`config.mk`:
```
export PLATFORM = asap7
export DESIGN_NAME = hazard_forward_ctrl
export DESIGN_NICKNAME = d
export VERILOG_FILES = /design/src/rtl/hazard_forward_ctrl.sv
export SDC_FILE = /design/constraint.sdc
export NUM_CORES = 1
export LEC_CHECK = 0
export ABC_AREA = 1
export BUFFER_PORTS_ARGS = -buffer_cell BUFx2_ASAP7_75t_R
export CAP_MARGIN = 20
export CORE_MARGIN = 1.5
export CORE_UTILIZATION = 50
export CORNER = BC
export DETAILED_ROUTE_END_ITERATION = 8
export HOLD_SLACK_MARGIN = 15.0
export PLACE_DENSITY = 0.77
export SYNTH_ARGS = -nofsm -noshare
export SYNTH_HDL_FRONTEND = slang
export SYNTH_SLANG_ARGS = --single-unit
```
`constraint.sdc`:
```
# times in ps, capacitances in fF
create_clock -name clk -period 365 [get_ports clk]
set_input_delay 73 -clock clk [delete_from_list [all_inputs] [get_ports clk]]
set_output_delay 73 -clock clk [all_outputs]
set_load 3 [all_outputs]
```
`src/rtl/hazard_forward_ctrl.sv`:
```
// Pipeline hazard controller: EX operand select codes, IF/ID stall, load-use bubbles.
// Define HAZARD_FWD_EN to enable forwarding; otherwise RAW hazards stall until the producer reaches WB.
module hazard_forward_ctrl (
   input  logic        clk,
   input  logic        rst_n,
   input  logic        id_valid,
   input  logic [4:0]  id_rs,
   input  logic [4:0]  id_rt,
   input  logic        id_use_rs,
   input  logic        id_use_rt,
   input  logic [4:0]  id_dst,
   input  logic        id_reg_write,
   input  logic        id_mem_read,
   input  logic        flush,
   output logic        stall,
   output logic [1:0]  fwd_a_sel,
   output logic [1:0]  fwd_b_sel,
   output logic        ex_bubble,
   output logic [15:0] stall_cnt
);

   // WB is not tracked: the register file is write-through, so a WB producer never needs handling.
   logic       ex_valid;
   logic       ex_wr;
   logic       ex_load;
   logic [4:0] ex_dst;
   logic       mem_valid;
   logic       mem_wr;
   logic [4:0] mem_dst;

   logic       id_live;
   logic       advance;
   logic       a_ex;
   logic       b_ex;
   logic       a_mem;
   logic       b_mem;
   logic [1:0] fwd_a_nxt;
   logic [1:0] fwd_b_nxt;

   function automatic logic hit(input logic use_src, input logic [4:0] src,
                                input logic v, input logic w, input logic [4:0] dst);
      return use_src & v & w & (dst == src) & (src != 5'd0);
   endfunction

   always_comb begin
      a_ex    = hit(id_use_rs, id_rs, ex_valid, ex_wr, ex_dst);
      b_ex    = hit(id_use_rt, id_rt, ex_valid, ex_wr, ex_dst);
      a_mem   = hit(id_use_rs, id_rs, mem_valid, mem_wr, mem_dst);
      b_mem   = hit(id_use_rt, id_rt, mem_valid, mem_wr, mem_dst);
      id_live = id_valid & ~flush;
`ifdef HAZARD_FWD_EN
      stall     = id_live & ex_load & (a_ex | b_ex);
      fwd_a_nxt = a_ex ? 2'b01 : (a_mem ? 2'b10 : 2'b00);
      fwd_b_nxt = b_ex ? 2'b01 : (b_mem ? 2'b10 : 2'b00);
`else
      stall     = id_live & (a_ex | b_ex | a_mem | b_mem);
      fwd_a_nxt = 2'b00;
      fwd_b_nxt = 2'b00;
`endif
      advance = id_live & ~stall;
   end

`ifndef HAZARD_FWD_EN
   // Load tracking only matters for forwarding; without it every producer is handled alike.
   logic unused_ex_load;
   assign unused_ex_load = ex_load;
`endif

   always_ff @(posedge clk) begin
      if (!rst_n) begin
         ex_valid  <= 1'b0;
         ex_wr     <= 1'b0;
         ex_load   <= 1'b0;
         ex_dst    <= 5'd0;
         mem_valid <= 1'b0;
         mem_wr    <= 1'b0;
         mem_dst   <= 5'd0;
         fwd_a_sel <= 2'b00;
         fwd_b_sel <= 2'b00;
         stall_cnt <= 16'd0;
      end else begin
         mem_valid <= ex_valid;
         mem_wr    <= ex_wr;
         mem_dst   <= ex_dst;
         ex_valid  <= advance;
         ex_wr     <= advance & id_reg_write;
         ex_load   <= advance & id_mem_read;
         ex_dst    <= advance ? id_dst : 5'd0;
         fwd_a_sel <= advance ? fwd_a_nxt : 2'b00;
         fwd_b_sel <= advance ? fwd_b_nxt : 2'b00;
         if (stall && (stall_cnt != 16'hFFFF))
            stall_cnt <= stall_cnt + 16'd1;
      end
   end

   assign ex_bubble = ~ex_valid;

endmodule

```
* Yosys cells after proc, flatten, opt, wreduce, memory -nomap -nowiden
Cells that the tools add are included.
Cells by class: add/subtract/negate cells 1, reductions and logical operators 4, equal/unequal tests 5, bitwise gates (word level) 26
Operators with widths (count):
- $and 1x1->1 | 20
- $eq 5x5->1 | 4
- $add 16x1->16 const B | 1
- $ne 16x16->1 const B | 1
- $reduce_bool 5->1 | 2
- $not 1->1 | 3
- $or 1x1->1 | 3
- $reduce_and 2->1 | 1
- $logic_and 1x1->1 | 1
Storage, ports and cells: bits in registers 30, output and inout bits 22, logic and storage cells 43

* Depth between registers and ports, before layout
Gate-level depths: netlist (run 1).
depth after elaboration 11, gate-level depth with buffers 11, mapped depth without buffers 9

* Worst setup path before layout (run 1)
No wires, ideal clock.
path type input-to-output, from input port id_rs[0], to output port stall, stages 8, arrival 195.4 ps, setup slack 96.6 ps, data required time 292.0 ps, cell sequence XOR2x2 NAND2x1 NOR2x1 AND2x2 OAI21x1 AOI21x1 BUFx3 BUFx4f
Between the ends: cells in the longest elaborated chain, start to end 7, elaborated cells between the ends (all ways) 11
RTL lines:
- start, declared | RTL line 7 | input logic [4:0] id_rs,
- $eq 5x5->1 | RTL line 42 | return use_src & v & w & (dst == src) & (src != 5'd0);
- $and 1x1->1 (2 in a row) | RTL line 42
- $or 1x1->1 | RTL line 56 | stall = id_live & (a_ex | b_ex | a_mem | b_mem);
- $or 1x1->1 * (2 in a row) | RTL line 56
- $and 1x1->1 * | RTL line 56
- end, declared | RTL line 15 | output logic stall,
Mark *: on every way between the ends. The rest lies on a longest branch, timed or not.

* Worst setup path in the final report (run 1)
from register ex_dst[4], to output port stall
Between the ends: cells in the longest elaborated chain, start to end 7, elaborated cells between the ends (all ways) 10
RTL lines:
- start, declared | RTL line 26 | logic [4:0] ex_dst;
- start signal, assigned | RTL line 88 | ex_dst <= advance ? id_dst : 5'd0;
- $eq 5x5->1 | RTL line 42
- $and 1x1->1 (2 in a row) | RTL line 42
- $or 1x1->1 * (3 in a row) | RTL line 56
- $and 1x1->1 * | RTL line 56
Marks and branches as above.

==> impl_metrics.py, run 1 <==
metrics = {
    "outcome": {
        "status": "finished, final reports clean",
    },
    "synthesis": {
        "syn_area_um2": 31.3,
        "syn_avg_cell_area_um2": 0.129,
        "synth_warnings": 1,
        "ys_seq_area_frac": 0.279,
        "ys_ff_latch": 30,
        "synthCells": 243,
        "ys_types": 31,
    },
    "drt": {
        "vias": 1975,
        "wl_m3_um": 233,
        "wl_um": 525,
        "post-route-drc-count": 0,
        "wl_m4_um": 42,
        "dr.pass1.iters": 5,
        "wl_m2_um": 219,
        "drt_iter0_drc": 25,
        "postRouteAntennaNets": 0,
        "wl_per_cell_um": 1.55,
        "via_per_inst": 5.83,
    },
    "floorplan": {
        "core_area_um2": 59.6,
        "die_w_um": 10.9,
        "die_h_um": 10.9,
        "start_util": 0.526,
        "io_pins": 45,
        "die-area_um2": 119,
        "num_rows": 28,
    },
    "setup_path": {
        "crit_path_start": "ex_dst[4]$_SDFF_PN0_",
        "rr_endpoint": "stall_cnt[14]$_SDFFE_PN0P_",
        "r2r_slack_ps": 111,
        "startpoint_type": "flip-flop",
        "r2r-start": "stall_cnt[0]$_SDFFE_PN0P_",
        "crit_end": "stall",
        "required_ps": 292,
        "worstRegToRegCells": 9,
        "crit_path_end_kind": "output pin",
        "arrival_ps": 198,
        "setup.worst_path.class": "reg -> out",
        "crit_path_max_fanout": 4,
    },
    "timing": {
        "period_minus_slack_ps": 271,
        "period_share": 0.742,
        "finClkSkew_ps": 3.26,
        "maxSlewHeadroom": 0.607,
        "tightest_slew_ps": 126,
        "hold_violations": 0,
        "rsz0062_at_grt": "false",
        "tns_ps": 0,
        "setup_ws_ps": 94.1,
        "maxClockFrequency_mhz": 3690,
        "holdWs_ps": 36.9,
        "setup_violations": 0,
        "slew_violations": 0,
    },
    "power_and_ir_drop": {
        "worst_ir_drop_vdd_uv": 1610,
        "p_leak_nw": 21.5,
        "power-per-cell-area_nw_per_um2": 6870,
    },
    "placed_design": {
        "placed_area_um2": 34.9,
        "gp_congestion": 0.533,
        "port_buffers": 39,
        "hpwl_um": 420,
        "post-place-ws_ps": 98.9,
    },
    "clock_tree": {
        "cts.reportedPaths.clkPinSlew_ps": 21,
        "clk_latency_ps": 38,
        "cts_made_buffers": 5,
        "cts_hold_buf": 0,
        "tritoncts": "built",
        "htree_levels": 2,
        "cts_resized": 0,
        "post-cts-setup-buffers": 0,
        "cts_sinks": 30,
        "clockBufferDepth": 2,
        "root_buffer": "BUFx2",
    },
    "global_routing": {
        "overflow": 0,
        "grtUsageTotal": 0.0578,
        "grt_max_degree": 24,
        "grt_pass1_wl_um": 901,
        "grt_pass1_vias": 1996,
    },
    "layout": {
        "mostFrequentLayoutCells": "BUFx2, NOR2x1, INVx1, DFFHQNx1, OAI21x1",
        "final_area_um2": 35.7,
        "post-route-util": 0.599,
        "antenna_cells": 0,
        "multi_input_area_um2": 19.8,
        "regArea_um2": 8.75,
        "areaGrowthSynthToFinish_pct": 13.9,
        "drive_above_1_share": 0.318,
        "fillers": 340,
        "layout_commonest_cell": "BUFx2",
        "nets": 305,
    },
    "run": {
        "maxCapViolations": 0,
    },
    "hold_path": {
        "hold_class": "reg -> reg",
    },
}
## critical path, cell delays in order, from the launching register on
cell and delay (ps):
DFFHQNx1 54, XNOR2x2 26, NOR2x1 12, NAND2x1 14, NOR2x1 10, OAI21x1 12
AOI21x1 12, BUFx2 19
## flip-flops by register name, indices dropped and copies added, names as in the netlist
register,cells
ex_dst,5
ex_valid,1
ex_wr,1
mem_dst,5
mem_valid,1
mem_wr,1
stall_cnt,16
## per-layer routing
layer | track usage | share of wire
M2 | 0.127 | 0.42
M6 | 0 | 0
M3 | 0.104 | 0.44
M5 | 0.0299 | 0.057
M7 | 0 | 0
M4 | 0.0239 | 0.080
## worst min-delay path by stage
| stage | start | cells after the start | slack (ps) | endpoint |
|---|---|---|---|---|
| finish | stall_cnt[15]$_SDFFE_PN0P_ | 1 | 37 | stall_cnt[15]$_SDFFE_PN0P_ |
| global route | stall_cnt[15]$_SDFFE_PN0P_ | 1 | 39 | stall_cnt[15]$_SDFFE_PN0P_ |
| CTS | stall_cnt[15]$_SDFFE_PN0P_ | 1 | 37 | stall_cnt[15]$_SDFFE_PN0P_ |
| detailed placement | stall_cnt[15]$_SDFFE_PN0P_ | 1 | 37 | stall_cnt[15]$_SDFFE_PN0P_ |
| global placement | stall_cnt[15]$_SDFFE_PN0P_ | 1 | 36 | stall_cnt[15]$_SDFFE_PN0P_ |
| floorplan | stall_cnt[15]$_SDFFE_PN0P_ | 1 | 35 | stall_cnt[15]$_SDFFE_PN0P_ |
## metrics by stage
step	instances	total power, mW
6_report	339	0.245
5_1_grt	339	0.252
4_1_cts	339	0.247
3_3_place_gp	331	0.160
2_1_floorplan	246	0.152
3_5_place_dp	331	0.160
## report_power, final
part           switching (mW)  leakage (nW)  internal [mW]
registers             0.00175          4.94          0.125
clock network          0.0433         0.576         0.0468
logic                  0.0158          16.0         0.0130
## cells by family (layout without fill, tap and decap cells)
logic type / Yosys count / in the layout / share of synthesized area
AO/OA/AOI/OAI: 47 / 47 / 0.175
buffers and inverters: 45 / 82 / 0.0884
XOR/XNOR: 21 / 21 / 0.107
flip-flops: 30 / 30 / 0.279
other: 1 / 4 / 0.00140
AND/OR/NAND/NOR: 99 / 99 / 0.348
## cell usage after synthesis, drive strengths merged
cell | count | share of area
AND2 | 10 | 0.028
AND3 | 7 | 0.020
AO21 | 2 | 0.0056
AOI21 | 20 | 0.074
AOI22 | 2 | 0.0093
BUF | 12 | 0.039
DFFHQN | 30 | 0.28
INV | 33 | 0.050
NAND2 | 19 | 0.057
NAND3 | 20 | 0.11
NOR2 | 37 | 0.11
NOR3 | 3 | 0.020
OA21 | 1 | 0.0033
OAI21 | 21 | 0.078
OAI22 | 1 | 0.0047
OR4 | 1 | 0.0033
OR5 | 2 | 0.0074
TIELO | 1 | 0.0014
XNOR2 | 9 | 0.046
XOR2 | 12 | 0.061
## cell type report
cell class              count  share of cell area
multi-input cells         167               0.554
flip-flops and latches     30               0.245
repair buffers             41              0.0846
well taps                  56              0.0458
inverters                  33              0.0437
clock buffers               8              0.0221
tie cells                   4             0.00490
(Power assumes the default switching activity.)
==> run 2, diff against run 1 <==
--- a/config.mk
+++ b/config.mk
@@ -5,7 +5,7 @@
 export SDC_FILE = /design/constraint.sdc
 export NUM_CORES = 1
 export LEC_CHECK = 0
-export ABC_AREA = 1
+export ABC_AREA = 0
 export BUFFER_PORTS_ARGS = -buffer_cell BUFx2_ASAP7_75t_R
 export CAP_MARGIN = 20
 export CORE_MARGIN = 1.5
@@ -13,7 +13,7 @@
 export CORNER = BC
 export DETAILED_ROUTE_END_ITERATION = 8
 export HOLD_SLACK_MARGIN = 15.0
-export PLACE_DENSITY = 0.77
+export PLACE_DENSITY = 0.78
 export SYNTH_ARGS = -nofsm -noshare
 export SYNTH_HDL_FRONTEND = slang
 export SYNTH_SLANG_ARGS = --single-unit
==> constraint.sdc (replaced) <==
# times in ps, capacitances in fF
create_clock -name clk -period 260 [get_ports clk]
set_input_delay 52 -clock clk [delete_from_list [all_inputs] [get_ports clk]]
set_output_delay 52 -clock clk [all_outputs]
set_load 3 [all_outputs]
==> run 2 against run 1 <==
Effect of this change:
- setup slack worse by 88 ps
- first-iteration DRC count grew 32%
- sequential share of layout area is 4.2 points higher
- sequential power grew 40%
- critical endpoint unchanged
- highest routed layer unchanged
==> impl_metrics.py, run 2 <==
metrics = {
    "outcome": {
        "status": "finished, final reports clean",
    },
    "clock_tree": {
        "cts_hold_buf": 0,
        "cts_made_buffers": 5,
        "cts.reportedPaths.clkPinSlew_ps": 21,
        "htree_levels": 2,
        "tritoncts": "built",
        "cts_sinks": 30,
        "clockBufferDepth": 2,
        "clk_latency_ps": 37,
        "root_buffer": "BUFx2",
    },
    "synthesis": {
        "syn_avg_cell_area_um2": 0.132,
        "yosysMostFrequentCell": "DFFHQNx1",
        "synthCells": 194,
        "synth_ff_type": "DFFHQNx1",
        "ys_seq_area_frac": 0.341,
        "yosys-top-cells-area": "DFFHQNx1, XNOR2x2, NOR2x1",
        "synth_warnings": 1,
        "synth_common_cells": "DFFHQNx1, INVx1, NOR2x1",
        "syn_area_um2": 25.6,
        "ys_types": 34,
        "ys_ff_latch": 30,
        "yosysTopAreaCell": "DFFHQNx1",
        "yosys.area.top_type_share": 0.341,
        "async_reset_ff_frac": 0,
    },
    "timing": {
        "finClkSkew_ps": 3.79,
        "tightest_slew_ps": 87.2,
        "slew_violations": 0,
        "tns_ps": 0,
        "period_minus_slack_ps": 254,
        "setup_ws_ps": 6.07,
        "setup_violations": 0,
        "maxSlewHeadroom": 0.727,
        "maxClockFrequency_mhz": 3940,
        "hold_violations": 0,
        "period_share": 0.977,
        "rsz0062_at_grt": "true",
    },
    "layout": {
        "largest_reg_flops": 16,
        "nets": 260,
        "antenna_cells": 0,
        "final_area_um2": 30.7,
        "mostFrequentLayoutCells": "BUFx2, DFFHQNx1, INVx1",
        "top_regs": "stall_cnt: 16 flops, ex_dst: 5 flops, mem_dst: 5 flops",
        "largest_register": "stall_cnt",
        "areaGrowthSynthToFinish_pct": 19.6,
        "layout_commonest_cell": "BUFx2",
        "drive_above_1_share": 0.430,
    },
    "hold_path": {
        "hold_class": "in -> reg",
    },
    "setup_path": {
        "crit_path_end_kind": "output pin",
        "startpoint_type": "flip-flop",
        "worstPathCellList": "XNOR2x2 -> OR4x1 -> NOR3x1 -> OR4x1 -> AND2x2 -> BUFx6f",
        "required_ps": 208,
        "r2r_slack_ps": 28,
        "cp_slowest_cell": "DFFHQNx2",
        "crit_path_max_fanout": 4,
        "arrival_ps": 202,
        "setup.worst_path.class": "reg -> out",
        "cpPeakStageDelay_ps": 51,
        "path_common_cell": "OR4x1",
    },
    "floorplan": {
        "die_h_um": 10.2,
        "die_w_um": 10.2,
        "die-area_um2": 103,
        "io_pins": 45,
        "start_util": 0.513,
        "core_area_um2": 50.0,
        "num_rows": 26,
    },
    "placed_design": {
        "post-place-ws_ps": 7.44,
        "port_buffers": 39,
        "placed_area_um2": 29.5,
        "hpwl_um": 389,
        "gp_congestion": 0.540,
    },
    "drt": {
        "wl_m2_um": 187,
        "wl_per_cell_um": 1.72,
        "vias": 1886,
        "wl_m4_um": 43,
        "post-route-drc-count": 0,
        "drt_iter0_drc": 33,
        "wl_um": 497,
        "dr.pass1.iters": 2,
        "wl_m3_um": 236,
        "via_per_inst": 6.53,
        "postRouteAntennaNets": 0,
    },
    "power_and_ir_drop": {
        "p_leak_nw": 19.2,
        "worst_ir_drop_vdd_uv": 2520,
        "power-per-cell-area_nw_per_um2": 11400,
    },
    "global_routing": {
        "grt_pass1_vias": 1802,
        "overflow": 0,
        "grt_pass1_wl_um": 808,
        "grtUsageTotal": 0.0620,
        "grt_max_degree": 19,
    },
    "run": {
        "maxCapViolations": 0,
    },
}
==> run 2: cell types whose count changed in the layout (fill, tap and decap cells not counted), moves of 6 or more <==
cell / previous run / this run
AND4x1: 0 / 6
AOI21x1: 20 / 4
INVx1: 30 / 19
NAND2x1: 17 / 7
NAND3x1: 19 / 0
NOR2x1: 35 / 15
OA21x2: 1 / 9
OAI21x1: 21 / 0
OR4x1: 1 / 9
OR5x1: 2 / 11
XOR2x2: 12 / 6
==> run 2: logic make-up after synthesis <==
logic type      count (synthesis)  synth area share
flops                          30             0.341
simple gates                   88             0.347
buf+inv                        31            0.0722
other cells                     1           0.00171
xor+xnor                       16             0.101
compound gates                 28             0.137
==> run 2: final cells by class <==
type,instances,area (um2)
Tap cell,52,1.52
Fill cell,290,19.4
Clock buffer,7,0.831
Sequential cell,30,8.81
Timing Repair Buffer,45,3.50
Tie cell,4,0.175
Inverter,19,0.831
Multi-Input combinational cell,132,15.0
==> run 2: timing repair <==
item / 4_1_cts / 5_1_grt
setup buffers: 0 / 2
pin swaps: 2 / 6
endpoints found under the setup margin: 1 / 1
gates resized for setup: 1 / 5
cloned: 0 / 0
==> run 2: worst paths after layout <==
path                          endpoint  depth (start not counted)                      start
max                              stall                          6       ex_dst[0]$_SDFF_PN0_
min                   ex_wr$_SDFF_PN0_                          2               id_reg_write
max reg2reg  stall_cnt[7]$_SDFFE_PN0P_                          6  stall_cnt[2]$_SDFFE_PN0P_
min reg2reg          mem_wr$_SDFF_PN0_                          1           ex_wr$_SDFF_PN0_
==> run 2: critical path: cells and delay by family, from the launching register on <==
kind | cells | cell delay, ps
simple gates | 4 | 72
flops | 1 | 51
xor+xnor | 1 | 27
buf+inv | 1 | 13
==> run 2: power by group <==
part	internal, mW	leakage [nW]	total [mW]	switching (mW)
Combinational	0.0185	13.4	0.0356	0.0172
Clock	0.0775	0.674	0.137	0.0598
Sequential	0.175	5.12	0.177	0.00231
Total	0.271	19.2	0.350	0.0793
==> run 2: through the flow <==
| stage | instances | utilization | hold WS (ps) | total power [mW] |
|---|---|---|---|---|
| final | 289 | 0.613 | 25.8 | 0.350 |
| after global routing | 289 | 0.613 | 23.4 | 0.359 |
| after CTS | 287 | 0.607 | 25.2 | 0.350 |
| after detailed placement | 280 | 0.590 | 41.2 | 0.219 |
| after global placement | 280 | 0.590 | 41.1 | 0.219 |
| after floorplan | 197 | - | 39.1 | 0.209 |
==> run 2: routing by layer <==
metal / share of wire / track usage / vias up
M3: 0.47 / 0.118 / 100
M5: 0.060 / 0.0295 / 0
M1: - / - / 762
M2: 0.38 / 0.130 / 993
M7: 0 / 0 / -
M6: 0 / 0 / 0
M4: 0.087 / 0.0256 / 31
==> run 3, diff against run 2 <==
--- a/config.mk
+++ b/config.mk
@@ -13,7 +13,7 @@
 export CORNER = BC
 export DETAILED_ROUTE_END_ITERATION = 8
 export HOLD_SLACK_MARGIN = 15.0
-export PLACE_DENSITY = 0.78
+export PLACE_DENSITY_LB_ADDON = 0.15
 export SYNTH_ARGS = -nofsm -noshare
 export SYNTH_HDL_FRONTEND = slang
 export SYNTH_SLANG_ARGS = --single-unit
==> run 3 against run 2 <==
Effect of this change:
- clock-buffer cell count increased by 1
- sequential cell count unchanged
- total power down 6.6%
- clock skew down 0.73 ps
- via count is 2.3% higher
- worst hold slack improved by 0.52 ps
- register-to-register slack worse by 5 ps
- maximum frequency is 0.24% lower
- clock power fell by 17%
- cell area is 0.33% lower
==> impl_metrics.py, run 3 (synthesized netlist as in run 2, its figures left out) <==
metrics = {
    "outcome": {
        "status": "finished, final reports clean",
    },
    "layout": {
        "nets": 261,
        "largest_reg_flops": 16,
        "layout_commonest_cell": "BUFx2",
        "antenna_cells": 0,
        "instances_no_fill": 291,
        "post-route-util": 0.611,
        "fillers": 293,
        "largest_register": "stall_cnt",
        "areaGrowthSynthToFinish_pct": 19.2,
        "mostFrequentLayoutCells": "BUFx2, DFFHQNx1, INVx1",
        "top_regs": "stall_cnt: 16 flops, ex_dst: 5 flops, mem_dst: 5 flops",
        "drive_above_1_share": 0.431,
    },
    "power_and_ir_drop": {
        "p_leak_nw": 19.0,
        "worst_ir_drop_vdd_uv": 2100,
        "power_mw": 0.327,
        "power-per-cell-area_nw_per_um2": 10700,
    },
    "clock_tree": {
        "cts_made_buffers": 5,
        "clockBufferDepth": 2,
        "htree_levels": 2,
        "clk_latency_ps": 37,
        "cts_hold_buf": 0,
        "cts.reportedPaths.clkPinSlew_ps": 20,
        "root_buffer": "BUFx2",
        "tritoncts": "built",
        "cts_sinks": 30,
    },
    "timing": {
        "finClkSkew_ps": 3.06,
        "setup_violations": 0,
        "hold_violations": 0,
        "tightest_slew_ps": 89.2,
        "slew_violations": 0,
        "period_minus_slack_ps": 255,
        "period_share": 0.979,
        "maxSlewHeadroom": 0.721,
        "rsz0062_at_grt": "true",
        "maxClockFrequency_mhz": 3930,
    },
    "run": {
        "maxCapViolations": 0,
    },
    "hold_path": {
        "min_to": "ex_dst[2]$_SDFF_PN0_",
        "holdPathStages": 2,
        "hold_start": "id_dst[2]",
        "hold_class": "in -> reg",
    },
    "floorplan": {
        "num_rows": 26,
        "start_util": 0.513,
        "core_area_um2": 50.0,
        "die_h_um": 10.2,
        "die_w_um": 10.2,
        "io_pins": 45,
        "die-area_um2": 103,
    },
    "setup_path": {
        "worstRegToRegCells": 6,
        "crit_path_max_fanout": 4,
        "rr_endpoint": "stall_cnt[7]$_SDFFE_PN0P_",
        "startpoint_type": "flip-flop",
        "required_ps": 208,
        "r2r_slack_ps": 23,
        "r2r-start": "stall_cnt[2]$_SDFFE_PN0P_",
        "crit_path_start": "ex_dst[0]$_SDFF_PN0_",
        "crit_path_end_kind": "output pin",
        "arrival_ps": 203,
        "setup.worst_path.class": "reg -> out",
    },
    "drt": {
        "wl_um": 489,
        "post-route-drc-count": 0,
        "via_per_inst": 6.63,
        "wl_per_cell_um": 1.68,
        "drt_iter0_drc": 12,
        "vias": 1930,
        "postRouteAntennaNets": 0,
        "dr.pass1.iters": 3,
    },
    "placed_design": {
        "dp.cells": 280,
        "hpwl_um": 387,
        "port_buffers": 39,
        "gp_congestion": 0.531,
    },
    "global_routing": {
        "grt_max_degree": 19,
        "overflow": 0,
        "grt_pass1_wl_um": 788,
        "grt_pass1_vias": 1821,
        "grtUsageTotal": 0.0601,
    },
}
run 3: area by class of cell:
class | count | area (um2) | area share
tie | 4 | 0.175 | 0.00573
multi-input combinational | 132 | 15.0 | 0.491
inverter | 19 | 0.831 | 0.0272
clock buffer | 8 | 0.714 | 0.0234
tap | 52 | 1.52 | 0.0496
timing repair buffer | 46 | 3.53 | 0.115
sequential | 30 | 8.79 | 0.288
run 3: per-stage QoR:
step | TNS, ps | instance area (um2) | hold WS, ps | setup slack [ps]
finish | 0 | 30.6 | 26.3 | 5.47
global route | -2.07 | 30.6 | 24.0 | -2.07
floorplan | 0 | 25.8 | 39.1 | 5.09
detailed placement | 0 | 29.5 | 43.0 | 5.26
global placement | 0 | 29.5 | 43.2 | 3.92
CTS | 0 | 30.3 | 25.5 | 0.126
run 3: how the worst max path moves through the flow:
stage,endpoint,cells after the start
4_1_cts,stall,6
6_report,stall,6
5_1_grt,stall,6
3_5_place_dp,stall,7
2_1_floorplan,stall,7
3_3_place_gp,stall,7
run 3: metal layers:
metal | up-vias | routed length, um | global-route usage
M1 | 765 | - | -
M2 | 1019 | 203 | 0.139
M3 | 116 | 202 | 0.100
M4 | 30 | 47 | 0.0280
M5 | 0 | 35 | 0.0291
M6 | 0 | 0 | 0
M7 | - | 0 | 0
run 3: report_power, final:
part / switching [mW] / internal [mW]
Combinational: 0.0172 / 0.0187
Sequential: 0.00231 / 0.175
Clock: 0.0605 / 0.0534
run 3: critical path: stages, from the launching register on:
cell	delay, ps
DFFHQNx1	51
AND2x2	21
OR5x1	38
NOR3x1	10
OR4x1	15
AND2x2	17
BUFx6f	13
run 3: what timing repair did:
item                                   in CTS  in global routing
setup buffers                               1                  2
endpoints found under the hold margin       0                  0
pin swaps                                   0                  7
gates resized for setup                     1                  4
setup endpoints to repair                   1                  1
